File: src/rtl/sample_scheduler.sv
// sample_scheduler: frame-based round-robin arbiter that grants one requester at a time,
// with completion, timeout and frame-overrun handling.
module sample_scheduler #(
    parameter int N       = 4,
    parameter int TIMEOUT = 200
) (
    input  logic         clk,
    input  logic         reset_n,
    input  logic         tick,
    input  logic [N-1:0] req,
    input  logic [N-1:0] done,
    output logic [N-1:0] grant,
    output logic         busy,
    output logic         ovr,
    output logic         tmo,
    output logic [7:0]   ovr_cnt
);
    localparam int W = $clog2(N);

    typedef enum logic [1:0] {IDLE, SCAN, BUSY} state_t;

    state_t       state;
    logic [N-1:0] pending, sel_hot, tick_req;
    logic [W-1:0] ptr, sel, cand;
    logic [7:0]   cnt;
    logic         found, overrun, finished;

    // Walk downward so the nearest index after ptr is the last one written.
    always_comb begin
        sel   = ptr;
        cand  = ptr;
        found = 1'b0;
        for (int i = N; i >= 1; i--) begin
            cand = W'((int'(ptr) + i) % N);
            if (pending[cand]) begin
                sel   = cand;
                found = 1'b1;
            end
        end
    end

    assign sel_hot  = N'(1) << sel;
    assign tick_req = tick ? req : '0;
    assign overrun  = tick && state != IDLE;
    assign finished = |(done & grant);
    assign busy     = state != IDLE;

    always_ff @(posedge clk or negedge reset_n) begin
        if (!reset_n) begin
            state   <= IDLE;
            pending <= '0;
            ptr     <= W'(N - 1);
            cnt     <= '0;
            grant   <= '0;
            ovr     <= 1'b0;
            tmo     <= 1'b0;
            ovr_cnt <= '0;
        end else begin
            ovr <= overrun;
            tmo <= 1'b0;
            if (overrun && ovr_cnt != 8'hff)
                ovr_cnt <= ovr_cnt + 8'd1;
            case (state)
                IDLE: begin
                    if (tick) begin
                        pending <= req;
                        state   <= SCAN;
                    end
                end
                SCAN: begin
                    if (found) begin
                        grant   <= sel_hot;
                        pending <= (pending | tick_req) & ~sel_hot;
                        ptr     <= sel;
                        cnt     <= '0;
                        state   <= BUSY;
                    end else begin
                        // An empty scan with a coincident tick restarts the frame.
                        pending <= tick_req;
                        state   <= tick ? SCAN : IDLE;
                    end
                end
                BUSY: begin
                    cnt     <= cnt + 8'd1;
                    pending <= pending | tick_req;
                    if (finished || cnt == 8'(TIMEOUT - 1)) begin
                        grant <= '0;
                        tmo   <= !finished;
                        state <= SCAN;
                    end
                end
                default: state <= IDLE;
            endcase
        end
    end
endmodule
File: config.mk
export PLATFORM = asap7
export DESIGN_NAME = sample_scheduler
export DESIGN_NICKNAME = d
export VERILOG_FILES = /design/src/rtl/sample_scheduler.sv
export SDC_FILE = /design/constraint.sdc
export NUM_CORES = 1
export LEC_CHECK = 0
export BUFFER_PORTS_ARGS = -buffer_cell BUFx2_ASAP7_75t_R
export CAP_MARGIN = 10
export CELL_PAD_IN_SITES_DETAIL_PLACEMENT = 1
export CELL_PAD_IN_SITES_GLOBAL_PLACEMENT = 1
export CORE_AREA = 2 2 10.5 10.7
export CORNER = WC
export CTS_CLUSTER_SIZE = 10
export DETAILED_ROUTE_END_ITERATION = 7
export DIE_AREA = 0 0 12.5 12.7
export PLACE_DENSITY = 0.67
export SKIP_CTS_REPAIR_TIMING = 1
export SLEW_MARGIN = 20
export SYNTH_ARGS = -nofsm -noshare
export SYNTH_HDL_FRONTEND = slang
export SYNTH_SLANG_ARGS = --single-unit
File: constraint.sdc
# times in ps, capacitances in fF
create_clock -name clk -period 370 [get_ports clk]
set_clock_uncertainty 10 [all_clocks]
set_input_delay 18.5 -clock clk [delete_from_list [all_inputs] [get_ports clk]]
set_output_delay 18.5 -clock clk [all_outputs]
set_load 1 [all_outputs]
### Word level (Yosys, flattened, before mapping)

Index checks and enable logic that the tools add are counted.
Widths: inputs -> output; s select.

| operators by class | value |
|---|---|
| add/sub/neg operators | 6 |
| magnitude comparators | 4 |
| equal/unequal tests | 7 |
| shift operators | 1 |
| multiplexer cells | 32 |
| bitwise gates (word level) | 4 |
| reductions and logical operators | 14 |

Operators by type and width:

| cell | number |
|---|---|
| $mux 4 | 5 |
| $add 8x1->8 const B | 2 |
| $pmux 8 s2 | 1 |
| $mux 2 | 7 |
| $lt 2x3->1 const B | 4 |
| $pmux 4 s3 | 1 |
| $mux 1 | 11 |
| $and 4x4->4 | 2 |
| $bmux 1 s2 | 4 |
| $eq 8x8->1 const B | 1 |
| $mux 8 | 1 |
| $ne 8x8->1 const B | 1 |
| $pmux 4 s2 | 1 |
| $reduce_and 2->1 | 4 |
| $ne 2x2->1 const B | 3 |
| $pmux 2 s3 | 1 |
| $add 2x1->2 const B | 2 |
| $add 2x2->2 const B | 2 |
| $not 4->4 | 1 |
| $or 4x4->4 | 1 |
| $reduce_bool 2->1 | 2 |
| $reduce_or 4->1 | 1 |
| $shl 1x2->4 const A | 1 |
| $reduce_and 3->1 | 1 |
| 7 further kinds | 8 |

| storage, ports and cells | value |
|---|---|
| register bits | 30 |
| output and inout port bits | 15 |
| logic and storage cells | 76 |

### Logic depth before layout (Yosys ltp)

Gate-level depths: netlist (run 1).

| depth | value |
|---|---|
| depth after elaboration | 12 |
| gate-level depth with buffers | 7 |
| gate-level depth less buffers | 5 |

### Worst setup path before layout (run 1)

No wires, ideal clock.

| timing path | value |
|---|---|
| path kind | reg2reg |
| from | register state[1] |
| to | register grant[0] |
| library setup time | 33.3 ps |
| arrival time | 375.4 ps |
| required time | 326.7 ps |
| path slack | -48.6 ps |
| stages on the path, launching flop included | 8 |
| buffers on the path | 2 |
| period minus slack after synthesis | 418.6 ps |
| cells stage by stage | DFFASRHQNx1 > BUFx6f > INVx2 > NAND2x1 > OR4x1 > NAND2x1 > AO32x1 > BUFx2 |

| between the ends | value |
|---|---|
| longest elaborated chain between the ends | 3 |
| elaborated cells on any way between the ends | 7 |
| classes of those cells | 4 x eq/ne; 1 x mux; 2 x reduce/logical |

Ends and longest elaborated chain:

| what | line | RTL |
|---|---|---|
| from (decl) | 22 | `state_t state;` |
| from (signal assigned) | 80 | `state <= tick ? SCAN : IDLE;` |
| $eq 2x2->1 / $eq 2x1->1 (equally long branches) | 63 | `case (state)` |
| $ne 2x2->1 (no line) / $reduce_bool 2->1 (equally long branches) | -- |  |
| $reduce_and 3->1 (no line) | -- |  |
| to (signal assigned) | 72 | `grant <= sel_hot;` |
| to (decl) | 12 | `output logic [N-1:0] grant,` |

Parallel ways exist; a longest one is shown, timed or not.
A chain may end at the register's enable or synchronous reset.

### Worst setup path in the final report (run 1)

| timing path | value |
|---|---|
| from | register state[0] |
| to | register ovr_cnt[7] |

| between the ends | value |
|---|---|
| longest elaborated chain between the ends | 3 |

Ends and longest elaborated chain:

| what | line | RTL |
|---|---|---|
| $reduce_bool 2->1 | 44 | `assign overrun = tick && state != IDLE;` |
| $logic_and 1x1->1 | 44 |  |
| $logic_and 1x1->1 | 61 | `if (overrun && ovr_cnt != 8'hff)` |
| to (signal assigned) | 62 | `ovr_cnt <= ovr_cnt + 8'd1;` |
| to (decl) | 16 | `output logic [7:0] ovr_cnt` |

No other way between the ends.

==> run_results.csv, run 1 <==
group,metric,value,unit
critical_path,crit_top_cell,"NAND2x2",
floorplanning,die_h,12.7,um
sta,timing.fmax,2560,MHz
critical_path,startpoint_type,"flop",
sta,relSlewSlack,64.1,%
layout,final_common_cell,"BUFx2",
synth,synth.avg_cell_area,0.139,um2
critical_path,crit_type,"reg2reg",
sta,final_max_slew_viol_count,0,
layout,n_antenna_cell,0,
critical_path,critPathMaxStageDelay,114,ps
layout,syn_to_final_growth,40.1,%
outcome,outcome,"finished, violations left",
critical_path,crit_chain,"NAND2x2, NAND2x2, OR5x2, OR4x2, OAI21x1",
drt,drt-vias-per-instance,5.86,
layout,nets,315,
clock_network,numCtsBuffers,5,
floorplanning,die_w,12.5,um
synth,ys.flop_type,"DFFASRHQNx1",
layout,layout_common_cells,"BUFx2, DFFASRHQNx1, TIEHIx1",
pwr,p_leak,482,nW
synth,synth_cell_types,34,
floorplanning,die_area,159,um2
grt,grt_overflow,0,
sta,post-route-period-util,105,%
synth,netlist_top_cells_area,"DFFASRHQNx1, NAND2x1, INVx1",
pwr,total_power,0.185,mW
critical_path,cp_data_arrival_time,433,ps
floorplanning,initial_core_util,37.4,%
pwr,power_density,5010,nW/um2
floorplanning,core-area,70.5,um2
sta,tightest_slew,115,ps
sta,hold_viol,0,
drt,route.detailed.drc,0,
drt,drt_iter0_drc,34,
sta,totalNegativeSetupSlack,-173,ps
sta,fin_crit,390,ps
placement,port-buffer-count,25,
synth,ys_ff_latch,30,
clock_network,clk_pin_slew,47,ps
clock_network,htree_levels,2,
sta,rsz0062_at_grt,"yes",
flow_run,drv_cap,0,
clock_network,clockBufferDepth,2,
critical_path,required,413,ps
clock_network,ctsRootBufferMaster,"BUFx2",
outcome,violations,"negative setup slack",
drt,drt_pass1_iterations,3,
grt,grt_usage,4.72,%
synth,ys_warn_count,1,
critical_path,slowest_stage,"DFFASRHQNx1",
drt,dr_total_vias,2150,
placement,hpwl,479,um
synth,ys_seq_area_share,43.1,%
clock_network,cts_tree,"done",
critical_path,crit_path_end_kind,"flop",
worst_hold_path,hold_path.class,"in2async",
clock_network,clock_latency,74,ps
sta,setup_violations,15,
floorplanning,pin_count,26,
clock_network,cts.sinks,30,
critical_path,path_max_fanout,3,
synth,synth_cells,190,
synth,synth_top_area_share,43.1,%
grt,grt_pass1_vias,2104,
synth,synth_area_leader_cell,"DFFASRHQNx1",
floorplanning,row_count,31,
drt,postRouteAntennaNets,0,
grt,grt_max_degree,18,
layout,drive_gt1_share,45.2,%
drt,post_drt_wl_per_cell,1.64,um
synth,async_reset_ff_share,100,%
sta,holdWs,8.33,ps
synth,synth_area,26.4,um2
grt,grt_pass1_wl,984,um
placement,gp_congestion,0.546,
pwr,peakVddDrop,1310,uV
drt,drt_wl_total,601,um
sta,setup_ws,-20.2,ps
[path summary, 6_finish.rpt]
| check | start | endpoint | slack (ps) | cells after the start |
|---|---|---|---|---|
| setup / recovery | state[0] | ovr_cnt[7] | -20 | 5 |
| hold reg to reg | grant[1] | grant[1] | 93 | 2 |
| setup reg to reg | state[0] | ovr_cnt[7] | -20 | 5 |
| min in group clk | done[1] | tmo | 12 | 5 |
| hold / removal | reset_n | state[0] | 8 | 4 |
| max in group asynchronous | reset_n | ptr[1] | 267 | 4 |
[power breakdown]
part | internal, mW | total, mW | switching, mW
clock network | 0.0287 | 0.0546 | 0.0259
logic | 0.0308 | 0.0579 | 0.0267
registers | 0.0684 | 0.0726 | 0.00410
[registers in the layout (all words and copies together), names as in the netlist]
name / count
grant: 4
ovr_cnt: 8
ovr: 1
cnt: 8
state: 2
ptr: 2
tmo: 1
pending: 4
[per-layer routing]
| metal | track usage [%] | share of wire, % | wire length, um | vias up |
|---|---|---|---|---|
| M4 | 2.17 | 8.3 | 50 | 15 |
| M2 | 10.4 | 39 | 237 | 1202 |
| M5 | 1.32 | 2.5 | 15 | 0 |
| M3 | 9.11 | 50 | 298 | 83 |
| M1 | - | - | - | 850 |
| M6 | 0 | 0 | 0 | 0 |
| M7 | 0 | 0 | 0 | - |
[cell usage after synthesis, types with 4 or more instances]
library cell / instances
AND3x1: 6
AO22x1: 7
INVx1: 28
NAND2x1: 16
OR3x1: 9
OA211x2: 5
OA21x2: 12
BUFx2: 9
DFFASRHQNx1: 30
OAI21x1: 7
XNOR2x2: 4
NOR2x1: 6
AO21x1: 12
AND2x2: 7
[cells by family (layout without fill, tap and decap cells)]
| group | Yosys count | count (layout) | synth area share (%) |
|---|---|---|---|
| AO/OA/AOI/OAI | 55 | 55 | 23.8 |
| buffers and inverters | 40 | 126 | 8.45 |
| flip-flops | 30 | 30 | 43.1 |
| XOR/XNOR | 5 | 5 | 3.09 |
| AND/OR/NAND/NOR | 59 | 59 | 21.4 |
| other | 1 | 30 | 0.166 |
[critical path: cells and delay by family (launching register included)]
family / cells / cell delay [ps]
DFF: 1 / 114
AOI/OAI and AO/OA: 1 / 21
and+or+nand+nor: 4 / 223
[through the flow]
step / area, um2 / util (%) / cells / setup WS (ps)
floorplan: 28.1 / - / 219 / -42.9
global placement: 34.3 / 48.6 / 342 / -17.5
finish: 37.0 / 52.4 / 367 / -20.2
global route: 37.0 / 52.4 / 367 / -34.1
detailed placement: 34.3 / 48.6 / 342 / -23.9
CTS: 35.1 / 49.8 / 350 / -25.2
[final cells by class]
type | instances | area, um2
tap | 62 | 1.81
inverter | 29 | 1.31
timing repair buffer | 89 | 7.13
clock buffer | 8 | 0.816
fill | 523 | 33.5
multi-input combinational | 119 | 13.2
tie | 30 | 1.31
sequential | 30 | 11.4
No activity file was read; power rests on OpenSTA's default activity.
==> run 2, diff against run 1 <==
--- a/config.mk
+++ b/config.mk
@@ -5,15 +5,16 @@
 export SDC_FILE = /design/constraint.sdc
 export NUM_CORES = 1
 export LEC_CHECK = 0
+export ABC_AREA = 1
 export BUFFER_PORTS_ARGS = -buffer_cell BUFx2_ASAP7_75t_R
 export CAP_MARGIN = 10
 export CELL_PAD_IN_SITES_DETAIL_PLACEMENT = 1
 export CELL_PAD_IN_SITES_GLOBAL_PLACEMENT = 1
-export CORE_AREA = 2 2 10.5 10.7
+export CORE_AREA = 2 2 11.1 11.3
 export CORNER = WC
 export CTS_CLUSTER_SIZE = 10
 export DETAILED_ROUTE_END_ITERATION = 7
-export DIE_AREA = 0 0 12.5 12.7
+export DIE_AREA = 0 0 13.1 13.3
 export PLACE_DENSITY = 0.67
 export SKIP_CTS_REPAIR_TIMING = 1
 export SLEW_MARGIN = 20
==> run 2 against run 1 <==
The run still ends with negative setup slack unresolved; maximum frequency is 16% lower; synthesized area rose by 15%; hold slack got worse by 0.97 ps; cell area increased by 14%; register-to-register slack got worse by 76 ps; sequential cell count unchanged; routed wire length increased by 11%; critical endpoint is now grant[3]; clock power hardly changed; utilization rose by 0.24 points; worst setup slack got worse by 76 ps.
==> run_results.csv, run 2 <==
group,metric,value,unit
synth,ys.flop_type,"DFFASRHQNx1",
outcome,violations,"negative setup slack",
critical_path,rrSetupSlack,-97,ps
drt,post_drt_wl_per_cell,1.54,um
clock_network,numCtsBuffers,5,
critical_path,path_max_fanout,5,
drt,drt-vias-per-instance,5.33,
sta,rsz0062_at_grt,"yes",
clock_network,htree_levels,2,
synth,synthAdderAreaFrac,0,%
drt,drt_iter0_drc,36,
drt,drt_pass1_iterations,4,
sta,tightest_slew,149,ps
critical_path,required,405,ps
clock_network,ctsRootBufferMaster,"BUFx2",
drt,postRouteAntennaNets,0,
layout,syn_to_final_growth,39.9,%
layout,reg_top3,"cnt: 8 flops, ovr_cnt: 8 flops",
grt,grt_usage,4.82,%
placement,gp_congestion,0.530,
synth,synth_xor_area_share,4.82,%
grt,grt_max_degree,23,
worst_hold_path,hold_path.class,"in2reg",
floorplanning,core-area,80.4,um2
critical_path,reg2reg_from,"ptr[0]",
critical_path,cp_data_arrival_time,502,ps
pwr,p_leak,431,nW
clock_network,clk_pin_slew,45,ps
critical_path,startpoint_type,"flop",
placement,placedInstanceArea,39.4,um2
layout,n_antenna_cell,0,
critical_path,crit_type,"reg2reg",
synth,synthSimpleGateAreaFrac,25.3,%
synth,synth.avg_cell_area,0.128,um2
synth,ys_seq_area_share,37.6,%
layout,layout_common_cells,"BUFx2, INVx1, DFFASRHQNx1, TIEHIx1, NAND2x1",
grt,grt_pass1_wl,1.10,mm
sta,post-route-period-util,126,%
floorplanning,die_w,13.1,um
pwr,peakVddDrop,5130,uV
synth,synth_area_leader_cell,"DFFASRHQNx1",
synth,synth_top_area_share,37.6,%
sta,relSlewSlack,53.3,%
pwr,total_power,0.704,mW
synth,synth_cells,236,
sta,hold_viol,0,
layout,drive_gt1_share,41.6,%
grt,grt_pass1_vias,2350,
placement,port-buffer-count,25,
synth,synth_cell_types,32,
worst_hold_path,whs_endpoint,"pending[0]",
synth,synth.top_cells.by_count,"INVx1, DFFASRHQNx1, NAND2x1",
layout,final_area,42.3,um2
drt,route.detailed.drc,0,
placement,dp_slack,-98.4,ps
flow_run,drv_cap,0,
critical_path,crit_path_end_kind,"flop",
layout,layout.cells.non_filler,436,
drt,dr_total_vias,2326,
layout,nets,380,
clock_network,clockBufferDepth,2,
synth,synth_comb_area_leader,"simple AND/OR/NAND/NOR gates",
sta,fin_crit,467,ps
floorplanning,die_area,174,um2
worst_hold_path,min_from,"req[0]",
placement,dp.cells,410,
clock_network,clock_latency,76,ps
outcome,outcome,"finished, violations left",
synth,synth_area,30.3,um2
synth,netlist_top_cells_area,"DFFASRHQNx1, OAI21x1, NAND2x1",
critical_path,r2r_end,"grant[3]",
worst_hold_path,min_delay_path_depth,5,
drt,drt_wl_total,670,um
floorplanning,row_count,33,
synth,synth_compound_area_share,23.4,%
layout,final_common_cell,"BUFx2",
sta,setup_ws,-96.6,ps
synth,synth_most_common_cell,"INVx1",
clock_network,cts.sinks,30,
sta,final_max_slew_viol_count,0,
synth,ys_ff_latch,30,
floorplanning,initial_core_util,37.7,%
grt,grt_overflow,0,
synth,async_reset_ff_share,100,%
floorplanning,pin_count,26,
clock_network,cts_tree,"done",
floorplanning,die_h,13.3,um
synth,ys_warn_count,1,
critical_path,r2r_cells,10,
sta,setup_violations,25,
layout,fill_cells,614,
placement,hpwl,555,um
layout,utilization,52.7,%
pwr,power_density,16600,nW/um2
sta,timing.fmax,2140,MHz
## run 2: cells by family after synthesis
family	Yosys count
AND/OR/NAND/NOR	81
AO/OA/AOI/OAI	63
buffers and inverters	52
flip-flops	30
XOR/XNOR	9
other	1
## run 2: critical path, cell delays in order, from the launching register on
cell         delay [ps]
DFFASRHQNx1         106
BUFx6f               43
XNOR2x2              52
OAI21x1              23
BUFx3                34
AOI21x1              21
INVx1                19
AOI21x1              38
OAI21x1              34
OR2x2                43
OAI21x1              12
## run 2: stage by stage
stage / setup TNS, ps / hold slack (ps)
floorplan: -2085 / -34.3
global placement: -1475 / 41.8
detailed placement: -1633 / 42.5
CTS: -1720 / -55.3
global route: -2079 / 3.43
finish: -1771 / 7.36
## run 2: worst max-delay path by stage
stage / end / from / cells after the start
after floorplan: pending[0] / ptr[0] / 10
after global placement: pending[0] / ptr[0] / 11
after detailed placement: pending[1] / ptr[0] / 10
after CTS: pending[1] / ptr[0] / 10
after global routing: pending[1] / ptr[0] / 10
final: grant[3] / ptr[0] / 10
## run 2: metal layers
metal / routed length, um / GRT usage [%] / up-vias
M7: 0 / 0 / -
M6: 0 / 0 / 0
M2: 252 / 9.88 / 1267
M4: 30 / 1.56 / 23
M3: 359 / 10.6 / 61
M5: 27 / 1.24 / 0
M1: - / - / 975
## run 2: power breakdown
| part | internal [mW] | switching (mW) | total [mW] |
|---|---|---|---|
| logic | 0.245 | 0.274 | 0.520 |
| clock network | 0.0278 | 0.0269 | 0.0547 |
| registers | 0.108 | 0.0218 | 0.130 |
| total | 0.381 | 0.323 | 0.704 |
## run 2: layout make-up
class,instances,area (um2),area share [%]
tie,30,1.31,3.10
tap,66,1.92,4.55
multi-input combinational,153,16.7,39.4
sequential,30,11.4,26.9
timing repair buffer,103,8.03,19.0
clock inverter,1,0.0875,0.207
inverter,46,2.17,5.13
clock buffer,7,0.744,1.76
==> run 3, diff against run 2 <==
--- a/config.mk
+++ b/config.mk
@@ -15,7 +15,7 @@
 export CTS_CLUSTER_SIZE = 10
 export DETAILED_ROUTE_END_ITERATION = 7
 export DIE_AREA = 0 0 13.1 13.3
-export PLACE_DENSITY = 0.67
+export PLACE_DENSITY = 0.64
 export SKIP_CTS_REPAIR_TIMING = 1
 export SLEW_MARGIN = 20
 export SYNTH_ARGS = -nofsm -noshare
==> constraint.sdc (replaced) <==
# times in ps, capacitances in fF
create_clock -name clk -period 543 [get_ports clk]
set_clock_uncertainty 10 [all_clocks]
set_input_delay 27.15 -clock clk [delete_from_list [all_inputs] [get_ports clk]]
set_output_delay 27.15 -clock clk [all_outputs]
set_load 1 [all_outputs]
==> run 3 against run 2 <==
The flow now finishes without violations; via count fell by 9.8%; die area did not move; sequential cell count did not move.
==> run_results.csv, run 3 (synthesized netlist as in run 2, its figures left out) <==
group,metric,value,unit
critical_path,reg2reg_from,"ptr[0]",
sta,tightest_slew,178,ps
sta,fin_crit,512,ps
sta,timing.fmax,1950,MHz
drt,post_drt_wl_per_cell,1.63,um
drt,postRouteAntennaNets,0,
clock_network,clock_latency,77,ps
clock_network,ctsRootBufferMaster,"BUFx2",
layout,layout_common_cells,"BUFx2, INVx1, DFFASRHQNx1, TIEHIx1, NAND2x1",
layout,drive_gt1_share,27.4,%
outcome,outcome,"finished clean",
pwr,power_density,10700,nW/um2
layout,syn_to_final_growth,20.9,%
critical_path,cp_data_arrival_time,552,ps
worst_hold_path,min_delay_path_depth,4,
placement,port-buffer-count,25,
drt,drt-vias-per-instance,5.63,
drt,drt_wl_total,607,um
pwr,p_leak,325,nW
drt,drt_pass1_iterations,2,
sta,relSlewSlack,44.5,%
sta,rsz0062_at_grt,"no",
floorplanning,die_area,174,um2
critical_path,r2r_cells,10,
critical_path,path_max_fanout,11,
critical_path,crit_start,"ptr[0]",
floorplanning,pin_count,26,
critical_path,crit_path_end,"pending[2]",
sta,final_max_slew_viol_count,0,
flow_run,drv_cap,0,
floorplanning,die_h,13.3,um
clock_network,clockBufferDepth,2,
sta,totalNegativeSetupSlack,0,ps
sta,post-route-period-util,94.2,%
floorplanning,core-area,80.4,um2
clock_network,clk_pin_slew,48,ps
placement,gp_congestion,0.549,
clock_network,numCtsBuffers,5,
critical_path,required,584,ps
clock_network,cts_tree,"done",
placement,hpwl,483,um
critical_path,r2r_end,"pending[2]",
sta,hold_viol,0,
grt,grt_usage,4.45,%
worst_hold_path,hold_path.class,"in2reg",
drt,dr_total_vias,2099,
placement,placedInstanceArea,35.1,um2
pwr,peakVddDrop,2650,uV
drt,drt_iter0_drc,23,
grt,grt_pass1_wl,998,um
grt,grt_overflow,0,
critical_path,crit_type,"reg2reg",
clock_network,htree_levels,2,
sta,setup_violations,0,
floorplanning,initial_core_util,37.7,%
floorplanning,row_count,33,
layout,final_area,36.6,um2
grt,grt_max_degree,31,
clock_network,cts.sinks,30,
floorplanning,die_w,13.1,um
layout,nets,317,
layout,final_common_cell,"BUFx2",
layout,reg_top3,"cnt: 8 flops, ovr_cnt: 8 flops",
layout,fill_cells,565,
critical_path,crit_path_end_kind,"flop",
layout,n_antenna_cell,0,
grt,grt_pass1_vias,2048,
critical_path,startpoint_type,"flop",
drt,route.detailed.drc,0,
critical_path,rrSetupSlack,31,ps
==> run 3: metrics by stage <==
stage	cells	setup WS, ps	total power, mW	hold slack, ps	utilization (%)
after detailed placement	354	14.1	0.358	69.3	43.7
final	373	31.4	0.390	5.56	45.5
after floorplan	265	38.1	0.317	-25.7	-
after global placement	354	24.8	0.356	67.1	43.7
after CTS	362	9.06	0.391	-26.6	44.5
after global routing	373	4.96	0.412	2.69	45.5
==> run 3: critical path, cell delays in order, from the launching register on <==
cell         delay (ps)
DFFASRHQNx1         101
BUFx6f               45
XNOR2x2              53
OAI21x1              33
NAND2x2              40
NOR2x2               26
AOI21x1              55
BUFx2                51
AND2x2               32
AOI21x1              17
OAI21x1              20
==> run 3: routing by layer <==
metal | vias to the layer above | routed length [um] | global-route usage [%]
M5 | 0 | 24 | 1.24
M6 | 0 | 0 | 0
M2 | 1168 | 249 | 9.67
M3 | 63 | 303 | 9.20
M7 | - | 0 | 0
M4 | 20 | 29 | 1.44
M1 | 848 | - | -
==> run 3: cell type report <==
class                           instances  area [um2]  share of cell area, %
Tap cell                               66        1.92                   5.26
Sequential cell                        30        11.4                   31.1
Tie cell                               30        1.31                   3.59
Inverter                               46        2.08                   5.70
Timing Repair Buffer                   40        2.99                   8.17
Multi-Input combinational cell        153        16.2                   44.3
Clock buffer                            6       0.539                   1.48
Clock inverter                          2       0.146                  0.399
==> run 3: worst min-delay path by stage <==
stage	startpoint	endpoint	slack, ps
2_1_floorplan	reset_n	ptr[0]	-26
5_1_grt	done[1]	tmo	3
3_3_place_gp	reset_n	ovr_cnt[2]	67
4_1_cts	reset_n	ovr_cnt[2]	-27
3_5_place_dp	reset_n	ovr_cnt[2]	69
6_report	done[1]	tmo	6
==> run 3: power breakdown <==
group	leakage, nW	internal (mW)	switching, mW
Sequential	66.3	0.0734	0.0179
Combinational	249	0.107	0.159
Clock	10.1	0.0134	0.0190
Total	325	0.194	0.196
